==> src/rtl/rad_monitor_record_packer.sv <==
// rad_monitor_record_packer: packs FIFO bytes into 3/5-byte monitor records and tracks the module address sequence.
// Defining RAD_PACKER_CHANGE_FILTER_EN drops records whose counters repeat the last forwarded value for that module.
module rad_monitor_record_packer #(
   parameter int G_MODULES_CONNECTED   = 5,
   parameter int G_ADDITIONAL_MISMATCH = 1
) (
   input  logic        clk_i,
   input  logic        rst_n_i,
   input  logic        fifo_empty_i,
   output logic        fifo_read_o,
   input  logic [7:0]  fifo_data_i,
   output logic        rec_valid_o,
   input  logic        rec_ready_i,
   output logic [39:0] rec_data_o,
   output logic        sync_error_o,
   output logic [15:0] sync_error_cnt_o
);
   localparam logic [7:0] NMOD = 8'(G_MODULES_CONNECTED);
   localparam bit TWO_MM = G_ADDITIONAL_MISMATCH != 0;
   typedef enum logic [2:0] {ADDR, VALUE, CNT, VALUE2, CNT2, OUT} state_t;
   state_t state;
   logic [1:0] rst_sync;
   logic rst_n, locked, coll, addr_ok, last_byte, drop;
   logic [7:0] expected_module, cur_mod, next_mod;
   always_ff @(posedge clk_i or negedge rst_n_i)
      if (!rst_n_i) rst_sync <= 2'b00;
      else rst_sync <= {rst_sync[0], 1'b1};
   assign rst_n = rst_sync[1];
   assign coll = state inside {ADDR, VALUE, CNT, VALUE2, CNT2};
   assign fifo_read_o = rst_n && coll && !fifo_empty_i;
   assign addr_ok = locked ? fifo_data_i == expected_module : fifo_data_i < NMOD;
   assign last_byte = state == CNT2 || (state == CNT && !TWO_MM);
   // the module byte lives in rec_data_o from the moment the address is accepted
   assign cur_mod = rec_data_o[39:32];
   assign next_mod = cur_mod == NMOD - 8'd1 ? 8'd0 : cur_mod + 8'd1;
`ifdef RAD_PACKER_CHANGE_FILTER_EN
   localparam int MW = G_MODULES_CONNECTED > 1 ? $clog2(G_MODULES_CONNECTED) : 1;
   logic [15:0] last_val [2**MW];
   logic [2**MW-1:0] seen;
   logic [MW-1:0] idx;
   logic [15:0] key;
   assign idx = cur_mod[MW-1:0];
   assign key = state == CNT2 ? {rec_data_o[23:16], fifo_data_i} : {fifo_data_i, 8'h00};
   assign drop = seen[idx] && last_val[idx] == key;
`else
   assign drop = 1'b0;
`endif
   always_ff @(posedge clk_i or negedge rst_n)
      if (!rst_n) begin
         state            <= ADDR;
         locked           <= 1'b0;
         expected_module  <= 8'd0;
         rec_valid_o      <= 1'b0;
         rec_data_o       <= 40'd0;
         sync_error_o     <= 1'b0;
         sync_error_cnt_o <= 16'd0;
`ifdef RAD_PACKER_CHANGE_FILTER_EN
         seen <= '0;
         for (int i = 0; i < 2**MW; i++) last_val[i] <= 16'd0;
`endif
      end else begin
         sync_error_o <= 1'b0;
         if (fifo_read_o && last_byte) begin
            locked          <= 1'b1;
            expected_module <= next_mod;
            rec_valid_o     <= !drop;
            state           <= drop ? ADDR : OUT;
         end
         case (state)
            ADDR: if (fifo_read_o) begin
               if (addr_ok) begin
                  rec_data_o[39:32] <= fifo_data_i;
                  state             <= VALUE;
               end else begin
                  locked       <= 1'b0;
                  sync_error_o <= 1'b1;
                  if (sync_error_cnt_o != 16'hFFFF) sync_error_cnt_o <= sync_error_cnt_o + 16'd1;
               end
            end
            VALUE: if (fifo_read_o) begin
               rec_data_o[31:24] <= fifo_data_i;
               state             <= CNT;
            end
            CNT: if (fifo_read_o) begin
               rec_data_o[23:16] <= fifo_data_i;
               if (TWO_MM) state <= VALUE2;
            end
            VALUE2: if (fifo_read_o) begin
               rec_data_o[15:8] <= fifo_data_i;
               state            <= CNT2;
            end
            CNT2: if (fifo_read_o) rec_data_o[7:0] <= fifo_data_i;
            OUT: if (rec_ready_i) begin
               rec_valid_o <= 1'b0;
               state       <= ADDR;
`ifdef RAD_PACKER_CHANGE_FILTER_EN
               seen[idx]     <= 1'b1;
               last_val[idx] <= {rec_data_o[23:16], rec_data_o[7:0]};
`endif
            end
            default: begin
               state       <= ADDR;
               locked      <= 1'b0;
               rec_valid_o <= 1'b0;
            end
         endcase
      end
endmodule

==> config.mk <==
export PLATFORM = asap7
export DESIGN_NAME = rad_monitor_record_packer
export DESIGN_NICKNAME = d
export VERILOG_FILES = /design/src/rtl/rad_monitor_record_packer.sv
export SDC_FILE = /design/constraint.sdc
export NUM_CORES = 1
export LEC_CHECK = 0
export BUFFER_PORTS_ARGS = -buffer_cell BUFx2_ASAP7_75t_R
export CAP_MARGIN = 5
export CORE_UTILIZATION = 55
export CORNER = TC
export CTS_BUF_LIST = BUFx16f_ASAP7_75t_R
export DETAILED_ROUTE_END_ITERATION = 10
export GPL_TIMING_DRIVEN = 0
export PLACE_DENSITY = 0.77
export SYNTH_ARGS = -nofsm -noshare
export SYNTH_HDL_FRONTEND = slang
export SYNTH_SLANG_ARGS = --single-unit
==> constraint.sdc <==
# times in ps, capacitances in fF
create_clock -name clk_i -period 510 [get_ports clk_i]
set_input_delay 0 -clock clk_i [delete_from_list [all_inputs] [get_ports clk_i]]
set_output_delay 0 -clock clk_i [all_outputs]
set_load 2 [all_outputs]
==> impl_metrics.ini, run 1 <==
[grt]
grt_pass1_wl_mm = 1.58
grt_use_m4_pct = 3.49
use_m3_pct = 17.4
grt_usage_pct = 8.92
gr-total-overflow = 0
m2_usage_pct = 20.4
grt_busiest_layer = M2
grt_pass1_vias = 3389
grt_max_degree = 33

[run_status]
status = completed

[synth]
synth_top_cell_by_area = DFFASRHQNx1
netlist_area_um2 = 50.8
synthAdderAreaFrac_pct = 0
synth-simple-area-share_pct = 17.5
ys_ff_latch = 72
synthTopCellsByArea = DFFASRHQNx1 (54%), AO21x1 (6.7%), INVx1 (5.9%)
synth_comb_area_leader = simple AND/OR/NAND/NOR gates
synth_top_area_share_pct = 53.7
synth_xor_xnor_area_share_pct = 7.74
syn_inst = 341
ys.warnings.count = 1
yosysSeqAreaShare_pct = 53.7
avgSynthCellArea_um2 = 0.149
yosys.cell_types.count = 29
synth_compound_area_share_pct = 13.1

[route]
drt_iter0_drc = 69
wl_m2_um = 341
routed_wl_um = 940
ant_nets = 0
vias_per_cell = 5.94
wl_m4_um = 116
m3_length_um = 448
via_count = 3465
drt-pass1-iter-count = 4
drc = 0
post_drt_wl_per_cell_um = 1.61

[clocking]
insertion_delay_ps = 47
cts_buffer_depth = 2
ctsHoldBuffers = 12
cts_max_level = 3
cts_sinks = 72
cts_tree = built
cts_setup_buffers = 0
clk_pin_slew_ps = 10
cts_resized = 0
cts_made_buffers = 9
cts-root-buf = BUFx16f

[worst_setup_path]
path_cells = OR4x1 > OR5x1 > BUFx3 > OR4x1 > NAND3x1 > BUFx6f > OR3x1 > XNOR2x1
cp_common_cell = OR4x1
cp_slowest_cell = DFFASRHQNx1
cp.required_ps = 539
path_buf_inv = 2
critPathArrivalTime_ps = 410
cp-start-kind = flip-flop
slowest_delay_ps = 75
worst-setup-path-type = flip-flop to flip-flop
worst_setup_path_end_kind = flip-flop
cp_max_fo = 10
path_delay_family = simple AND/OR/NAND/NOR gates

[finish]
diodes = 0
multi_input_area_um2 = 19.5
area_delta_synth_final_pct = 29.6
seq_area_um2 = 27.3
final_nets = 520
fillCellCount = 474
drive_gt1_share_pct = 33.7

[sta]
rsz0062_at_grt = false
fin_crit_ps = 382
fin_setup_tns_ps = 0
relSlewSlack_pct = 71.5
hold_viol_final = 0
setup-violations-final = 0
worst_pin_slew_ps = 91.2
skew_ps = 4.19
setup_slack_ps = 128
final_max_slew_viol_count = 0
max_freq_mhz = 2620
fin_crit_sh_pct = 74.8

[min_path]
hp-class = input pin to flip-flop

[floorplanning]
num_io_pins = 71
die_w_um = 11.6
die_area_um2 = 135
die_h_um = 11.6
start_util_pct = 56.3
design.core.area_um2 = 90.3
std_cell_rows = 35

[pwr]
cellLeakagePower_uw = 0.0505
irDropWorstVdd_v = 0.00403
p_per_area_mw_per_mm2 = 9910

[place]
port_buffers = 70
gp_congestion = 0.543
hpwl_um = 697
dp_slack_ps = 126

[flow_run]
maxCapViolCount = 0
==> state kept, by name, indices dropped and copies added (netlist names) <==
signal	flops
rec_data_o	40
sync_error_cnt_o	16
expected_module	8
state	3
rst_sync	2
locked	1
rec_valid_o	1
sync_error_o	1
==> power breakdown <==
| group | internal (uW) | leakage [uW] | switching, uW | total, uW |
|---|---|---|---|---|
| Clock | 124 | 0.00496 | 71.0 | 195 |
| Combinational | 111 | 0.0332 | 102 | 213 |
| Sequential | 207 | 0.0124 | 38.0 | 245 |
| Total | 442 | 0.0505 | 211 | 653 |
==> worst reg2reg max path, stage by stage, from the launching register on <==
cell         delay [ps]
DFFASRHQNx1          75
OR4x1                57
OR5x1                51
BUFx3                26
OR4x1                42
NAND3x1              31
BUFx6f               31
OR3x1                26
XNOR2x1              24
==> stage by stage <==
step	cell area [um^2]	hold WS [ps]	power, uW	utilization, %	std cells
after floorplan	54.0	-21.2	398	-	413
after global placement	61.1	-7.67	455	67.7	553
after detailed placement	61.7	-7.62	459	68.3	555
after CTS	65.9	1.10	655	73.0	583
after global routing	65.9	0.856	674	73.0	583
final	65.9	1.86	653	73.0	583
==> cell usage after synthesis <==
cell type    number
OA21x2           17
BUFx2            10
XNOR2x1           6
AND2x2           20
AND3x1            4
OR2x2             4
XNOR2x2          16
AOI21x1           1
XOR2x2            2
NOR3x1            1
BUFx3             1
AO22x1            2
OR5x1             6
BUFx6f            1
OAI21x1           3
OA31x2            1
OR4x1            12
NOR2x1           25
OR3x2             1
DFFASRHQNx1      72
TIEHIx1           1
AOI221x1          1
AO21x1           39
AO32x1            2
INVx1            69
OR3x1             9
OAI22x1           1
NAND2x1          13
NAND3x1           1
==> worst paths after layout <==
path	startpoint	end	slack [ps]	cells after the start
worst max-delay path	sync_error_cnt_o[1]$_DFFE_PN0P_	sync_error_cnt_o[2]$_DFFE_PN0P_	128	8
worst min-delay path	rec_ready_i	rec_valid_o$_DFF_PN0_	2	4
worst max register to register	sync_error_cnt_o[1]$_DFFE_PN0P_	sync_error_cnt_o[2]$_DFFE_PN0P_	128	8
worst min register to register	rst_sync[0]$_DFF_PN0_	rst_sync[1]$_DFF_PN0_	49	1
max in group asynchronous	rst_sync[1]$_DFF_PN0_	rec_data_o[4]$_DFFE_PN0P_	350	2
min in group asynchronous	rst_n_i	rst_sync[1]$_DFF_PN0_	5	5
==> routing by layer <==
metal  up-vias  part of all wire (%)
M3         239                    48
M2        1856                    36
M6           0                     0
M1        1331                     -
M5           0                   3.6
M7           -                     0
M4          39                    12
==> layout by cell type (no fill, tap or decap), drive strengths merged <==
cell type  count
OR3           10
INV           76
OR4           12
AO32           2
OA21          17
OR5            6
AO21          39
OR2            4
BUF          105
OA31           1
AND2          20
OAI21          3
AND3           4
AO22           2
NOR3           1
NAND2         13
XOR2           2
NOR2          25
DFFASRHQN     72
OAI22          1
XNOR2         22
AOI21          1
TIEHI         73
NAND3          1
AOI221         1
==> logic make-up after synthesis <==
| kind of cell | after synthesis |
|---|---|
| other | 1 |
| XOR/XNOR | 24 |
| AND/OR/NAND/NOR | 96 |
| AO/OA/AOI/OAI | 67 |
| buffers and inverters | 81 |
| flip-flops | 72 |
==> cell type report <==
type                       count  area share, %
buffer                        12           1.46
inverter                      69           4.60
clock buffer                   9           4.38
tap                           70           3.10
clock inverter                 7          0.619
timing repair buffer          84           9.96
tie                           73           4.85
sequential                    72           41.4
multi-input combinational    187           29.6
Power figures use the tool's default switching activity.
==> inputs of run 2 (changes only) <==
CORE_UTILIZATION = 51   (was 55)
PLACE_DENSITY = 0.75   (was 0.77)
clock period = 320 ps   (was 510 ps; I/O delays follow)
==> run 2 against run 1 <==
The run now ends with negative setup slack unresolved. Clock skew up 2.3 ps. Utilization down 3.0 points. Die area up 6.5%. Sequential power up 58%. Sequential cell count unchanged. Setup slack worse by 140 ps. Combinational power up 77%. Critical path depth down 1. Global-route usage down 0.36 points. Highest routed layer unchanged.
==> impl_metrics.ini, run 2 (synthesis gave the netlist of run 1 again) <==
[route]
drt_iter0_drc = 108
drt-pass1-iter-count = 4
routed_wl_um = 991
ant_nets = 0
drc = 0
via_count = 3571
vias_per_cell = 5.96
post_drt_wl_per_cell_um = 1.65

[worst_setup_path]
critPathCapture = sync_error_cnt_o[0]$_DFFE_PN0P_
worst_setup_path_end_kind = flip-flop
cp-start-kind = flip-flop
reg2reg_slack_ps = -7
regToRegEndpoint = sync_error_cnt_o[0]$_DFFE_PN0P_
crit_start = sync_error_cnt_o[1]$_DFFE_PN0P_
cp.required_ps = 361
worst-setup-path-type = flip-flop to flip-flop
reg2reg_from = sync_error_cnt_o[1]$_DFFE_PN0P_
cp_max_fo = 4
critPathArrivalTime_ps = 368
ff2ff_path_depth = 7

[pwr]
p_per_area_mw_per_mm2 = 16000
cellLeakagePower_uw = 0.0531
irDropWorstVdd_v = 0.00609

[place]
gp_congestion = 0.519
place_inst = 557
hpwl_um = 698
port_buffers = 70
dpl-instance-area_um2 = 61.8

[finish]
largest_reg_flops = 40
drive_gt1_share_pct = 35.9
final_nets = 534
layout_common_cells = BUFx2 (92), TIEHIx1 (73), DFFASRHQNx1 (72)
postLayoutCellArea_um2 = 67.6
final_core_util_pct = 70.0
area_delta_synth_final_pct = 33.0
stdcell_count = 599
fillCellCount = 463
top_register = rec_data_o
final_common_cell = BUFx2
largest_registers = rec_data_o x40, sync_error_cnt_o x16, expected_module x8
diodes = 0

[floorplanning]
start_util_pct = 52.6
num_io_pins = 71
die_area_um2 = 144
std_cell_rows = 36
design.core.area_um2 = 96.6
die_h_um = 12.0
die_w_um = 12.0

[sta]
fin_hold_ws_ps = 1.67
setup_slack_ps = -6.98
hold_viol_final = 0
skew_ps = 6.52
setup-violations-final = 10
fin_crit_sh_pct = 102
fin_crit_ps = 327
relSlewSlack_pct = 73.4
worst_pin_slew_ps = 85.2
final_max_slew_viol_count = 0
rsz0062_at_grt = true
fin_setup_tns_ps = -27.8
max_freq_mhz = 3060

[grt]
grt_max_degree = 33
gr-total-overflow = 0
grt_pass1_vias = 3451
grt_usage_pct = 8.56
grt_pass1_wl_mm = 1.63

[clocking]
cts_sinks = 72
cts_buffer_depth = 2
cts-root-buf = BUFx16f
cts_max_level = 3
insertion_delay_ps = 49
clk_pin_slew_ps = 11
cts_tree = built
cts_made_buffers = 9

[run_status]
violations = negative setup slack
status = complete, but fails checks

[min_path]
hp-class = input pin to flip-flop

[flow_run]
maxCapViolCount = 0
run 2: cell count changes in the layout (fill, tap and decap cells not counted):
cell,delta
NOR3x1,-1
INVx4,+1
BUFx6f,+2
BUFx16f,+1
BUFx12f,-1
NOR2x1,-1
INVx2,-3
NOR2x2,+1
BUFx3,+12
INVx3,+2
NOR3x2,+1
run 2: stage by stage:
step | total power [uW] | setup WS, ps
floorplan | 634 | -41.3
global placement | 726 | -57.8
detailed placement | 732 | -60.0
CTS | 1070 | -17.6
global route | 1120 | -11.6
finish | 1080 | -6.98
run 2: report_power, final:
group / switching (uW) / internal [uW] / total (uW)
registers: 57.6 / 330 / 387
clock network: 117 / 199 / 317
logic: 176 / 200 / 376
run 2: layer usage:
| layer | vias to the layer above | track usage (%) | routed length, um | share of wire, % |
|---|---|---|---|---|
| M7 | - | 0 | 0 | 0 |
| M6 | 0 | 0 | 0 | 0 |
| M5 | 0 | 3.06 | 43 | 4.3 |
| M4 | 50 | 2.23 | 103 | 10 |
| M3 | 220 | 17.4 | 495 | 50 |
| M2 | 1940 | 19.3 | 349 | 35 |
| M1 | 1361 | - | - | - |
run 2: repair_timing:
action,CTS,global route
gates resized for setup,2,3
setup endpoints to repair,13,13
setup buffers,11,3
endpoints found under the hold margin,26,0
pin swaps,7,9
cloned,1,0
hold buffers,12,0
run 2: layout make-up:
class | count | area, um^2 | share of cell area, %
tie | 73 | 3.19 | 4.72
clock inverter | 7 | 0.467 | 0.690
clock buffer | 9 | 2.89 | 4.27
tap | 72 | 2.10 | 3.11
multi-input combinational | 187 | 19.7 | 29.2
sequential | 72 | 27.3 | 40.4
inverter | 69 | 3.03 | 4.49
timing repair buffer | 99 | 8.05 | 11.9
buffer | 11 | 0.875 | 1.29
run 2: worst min-delay path by stage:
stage	start	end	slack [ps]	depth (start not counted)
global route	rec_ready_i	rec_valid_o$_DFF_PN0_	2	4
finish	rec_ready_i	rec_valid_o$_DFF_PN0_	2	4
global placement	rst_n_i	rst_sync[0]$_DFF_PN0_	-8	1
CTS	rec_ready_i	rec_valid_o$_DFF_PN0_	0.6	4
floorplan	rst_n_i	rst_sync[0]$_DFF_PN0_	-21	0
detailed placement	rst_n_i	rst_sync[0]$_DFF_PN0_	-7	1
run 2: critical path, stage by stage (launching register included):
cell         delay (ps)
DFFASRHQNx1          61
OR4x1                46
OR5x1                52
OR4x1                44
NAND3x1              28
BUFx3                33
BUFx3                21
XNOR2x2              33
==> inputs of run 3 (changes only) <==
MAX_ROUTING_LAYER = M5   (was default)
==> run 3 against run 2 <==
The run still ends with negative setup slack unresolved. Critical endpoint unchanged. Sequential cell count stayed put. Register-to-register slack hardly changed. Sequential share of layout area stayed put. Routed wire length is 0.20% lower. Largest power group unchanged. Highest routed layer unchanged. Critical path depth stayed put. Combinational power hardly changed. Via count is 0.81% lower. Cell count stayed put. Setup slack worse by 0.58 ps. Critical path type unchanged. Worst hold slack worse by 0.19 ps. Total power hardly changed. Utilization stayed put.
==> impl_metrics.ini, run 3 (synthesis gave the netlist of run 1 again) <==
[run_status]
status = complete, but fails checks
violations = negative setup slack

[clocking]
cts_max_level = 3
cts_buffer_depth = 2
cts_tree = built
cts_made_buffers = 9
cts-root-buf = BUFx16f
insertion_delay_ps = 48
cts_sinks = 72
clk_pin_slew_ps = 12

[floorplanning]
die_h_um = 12.0
die_area_um2 = 144
start_util_pct = 52.6
die_w_um = 12.0
num_io_pins = 71
design.core.area_um2 = 96.6
std_cell_rows = 36

[sta]
hold_viol_final = 0
rsz0062_at_grt = true
setup-violations-final = 10
fin_hold_ws_ps = 1.48
relSlewSlack_pct = 73.4
fin_crit_ps = 328
setup_slack_ps = -7.55
final_max_slew_viol_count = 0
skew_ps = 6.25
fin_setup_tns_ps = -31.5
max_freq_mhz = 3050
worst_pin_slew_ps = 85.2
fin_crit_sh_pct = 102

[pwr]
p_per_area_mw_per_mm2 = 16000
cellLeakagePower_uw = 0.0531
finalPower_uw = 1080
irDropWorstVdd_v = 0.00609

[grt]
gr-total-overflow = 0
grt_usage_pct = 11.1
grt_pass1_wl_mm = 1.63
grt_max_degree = 33
grt_pass1_vias = 3450

[worst_setup_path]
worst_setup_path_end_kind = flip-flop
critPathArrivalTime_ps = 368
cp-start-kind = flip-flop
ff2ff_path_depth = 7
cp.required_ps = 361
slowest_delay_ps = 61
regToRegEndpoint = sync_error_cnt_o[0]$_DFFE_PN0P_
cp_slowest_cell = DFFASRHQNx1
cp_max_fo = 4
reg2reg_from = sync_error_cnt_o[1]$_DFFE_PN0P_
reg2reg_slack_ps = -8
worst-setup-path-type = flip-flop to flip-flop
path_cells = OR4x1 > OR5x1 > OR4x1 > NAND3x1 > BUFx3 > BUFx3 > XNOR2x2

[finish]
layout_common_cells = BUFx2 (92), TIEHIx1 (73), DFFASRHQNx1 (72)
diodes = 0
largest_reg_flops = 40
drive_gt1_share_pct = 35.9
area_delta_synth_final_pct = 33.0
top_register = rec_data_o
largest_registers = rec_data_o x40, sync_error_cnt_o x16, expected_module x8
final_core_util_pct = 70.0
final_nets = 534
final_common_cell = BUFx2

[place]
hpwl_um = 698
gp_congestion = 0.555
port_buffers = 70

[min_path]
hp-class = input pin to flip-flop
min-delay-start = rec_ready_i
holdPathStages = 4
min_to = rec_valid_o$_DFF_PN0_

[route]
ant_nets = 0
drt-pass1-iter-count = 3
via_count = 3542
post_drt_wl_per_cell_um = 1.65
vias_per_cell = 5.91
drc = 0
routed_wl_um = 989
drt_iter0_drc = 111

[flow_run]
maxCapViolCount = 0
run 3: final cells by class:
| type | count | area [um^2] |
|---|---|---|
| Buffer | 11 | 0.875 |
| Clock buffer | 9 | 2.89 |
| Clock inverter | 7 | 0.467 |
| Fill cell | 463 | 29.0 |
| Inverter | 69 | 3.03 |
| Multi-Input combinational cell | 187 | 19.7 |
| Sequential cell | 72 | 27.3 |
| Tap cell | 72 | 2.10 |
| Tie cell | 73 | 3.19 |
| Timing Repair Buffer | 99 | 8.05 |
run 3: worst max-delay path by stage:
stage | startpoint | endpoint | slack, ps | depth (start not counted)
after CTS | sync_error_cnt_o[3]$_DFFE_PN0P_ | sync_error_cnt_o[0]$_DFFE_PN0P_ | -18 | 8
after floorplan | sync_error_cnt_o[0]$_DFFE_PN0P_ | sync_error_cnt_o[2]$_DFFE_PN0P_ | -41 | 8
after detailed placement | sync_error_cnt_o[0]$_DFFE_PN0P_ | sync_error_cnt_o[3]$_DFFE_PN0P_ | -60 | 8
after global routing | sync_error_cnt_o[0]$_DFFE_PN0P_ | sync_error_cnt_o[3]$_DFFE_PN0P_ | -12 | 7
final | sync_error_cnt_o[1]$_DFFE_PN0P_ | sync_error_cnt_o[0]$_DFFE_PN0P_ | -8 | 7
after global placement | sync_error_cnt_o[0]$_DFFE_PN0P_ | sync_error_cnt_o[2]$_DFFE_PN0P_ | -58 | 8
run 3: power breakdown:
group | internal, uW | total, uW | leakage (uW) | switching (uW)
logic | 200 | 376 | 0.0356 | 176
registers | 330 | 388 | 0.0124 | 57.7
clock network | 199 | 317 | 0.00506 | 118
total | 729 | 1080 | 0.0531 | 351
run 3: what timing repair did:
action,in CTS,in global routing
pin swaps,7,9
hold buffers,12,0
setup buffers,11,3
endpoints found under the setup margin,13,13
hold endpoints to repair,26,0
cloned,1,0
resized for setup,2,3
run 3: worst max-delay path, delay by kind of cell (launching register included):
kind                      cells  cell delay [ps]
DFF                           1               61
and+or+nand+nor               4              170
xor gates and xnor gates      1               33
buffers and inverters         2               54
run 3: stage by stage:
step / worst slack [ps] / cell area, um^2 / cells
after CTS: -17.7 / 67.3 / 597
after detailed placement: -60.1 / 61.8 / 557
after global placement: -57.8 / 61.2 / 555
after floorplan: -41.3 / 54.0 / 413
after global routing: -11.6 / 67.6 / 599
final: -7.55 / 67.6 / 599
run 3: metal layers:
layer / vias to the layer above / global-route usage, % / part of all wire, % / wire length, um
M1: 1360 / - / - / -
M2: 1905 / 19.5 / 36 / 355
M3: 228 / 17.3 / 50 / 491
M4: 49 / 1.95 / 9.6 / 95
M5: 0 / 3.20 / 4.7 / 46
M6: 0 / - / 0 / 0
M7: - / - / 0 / 0
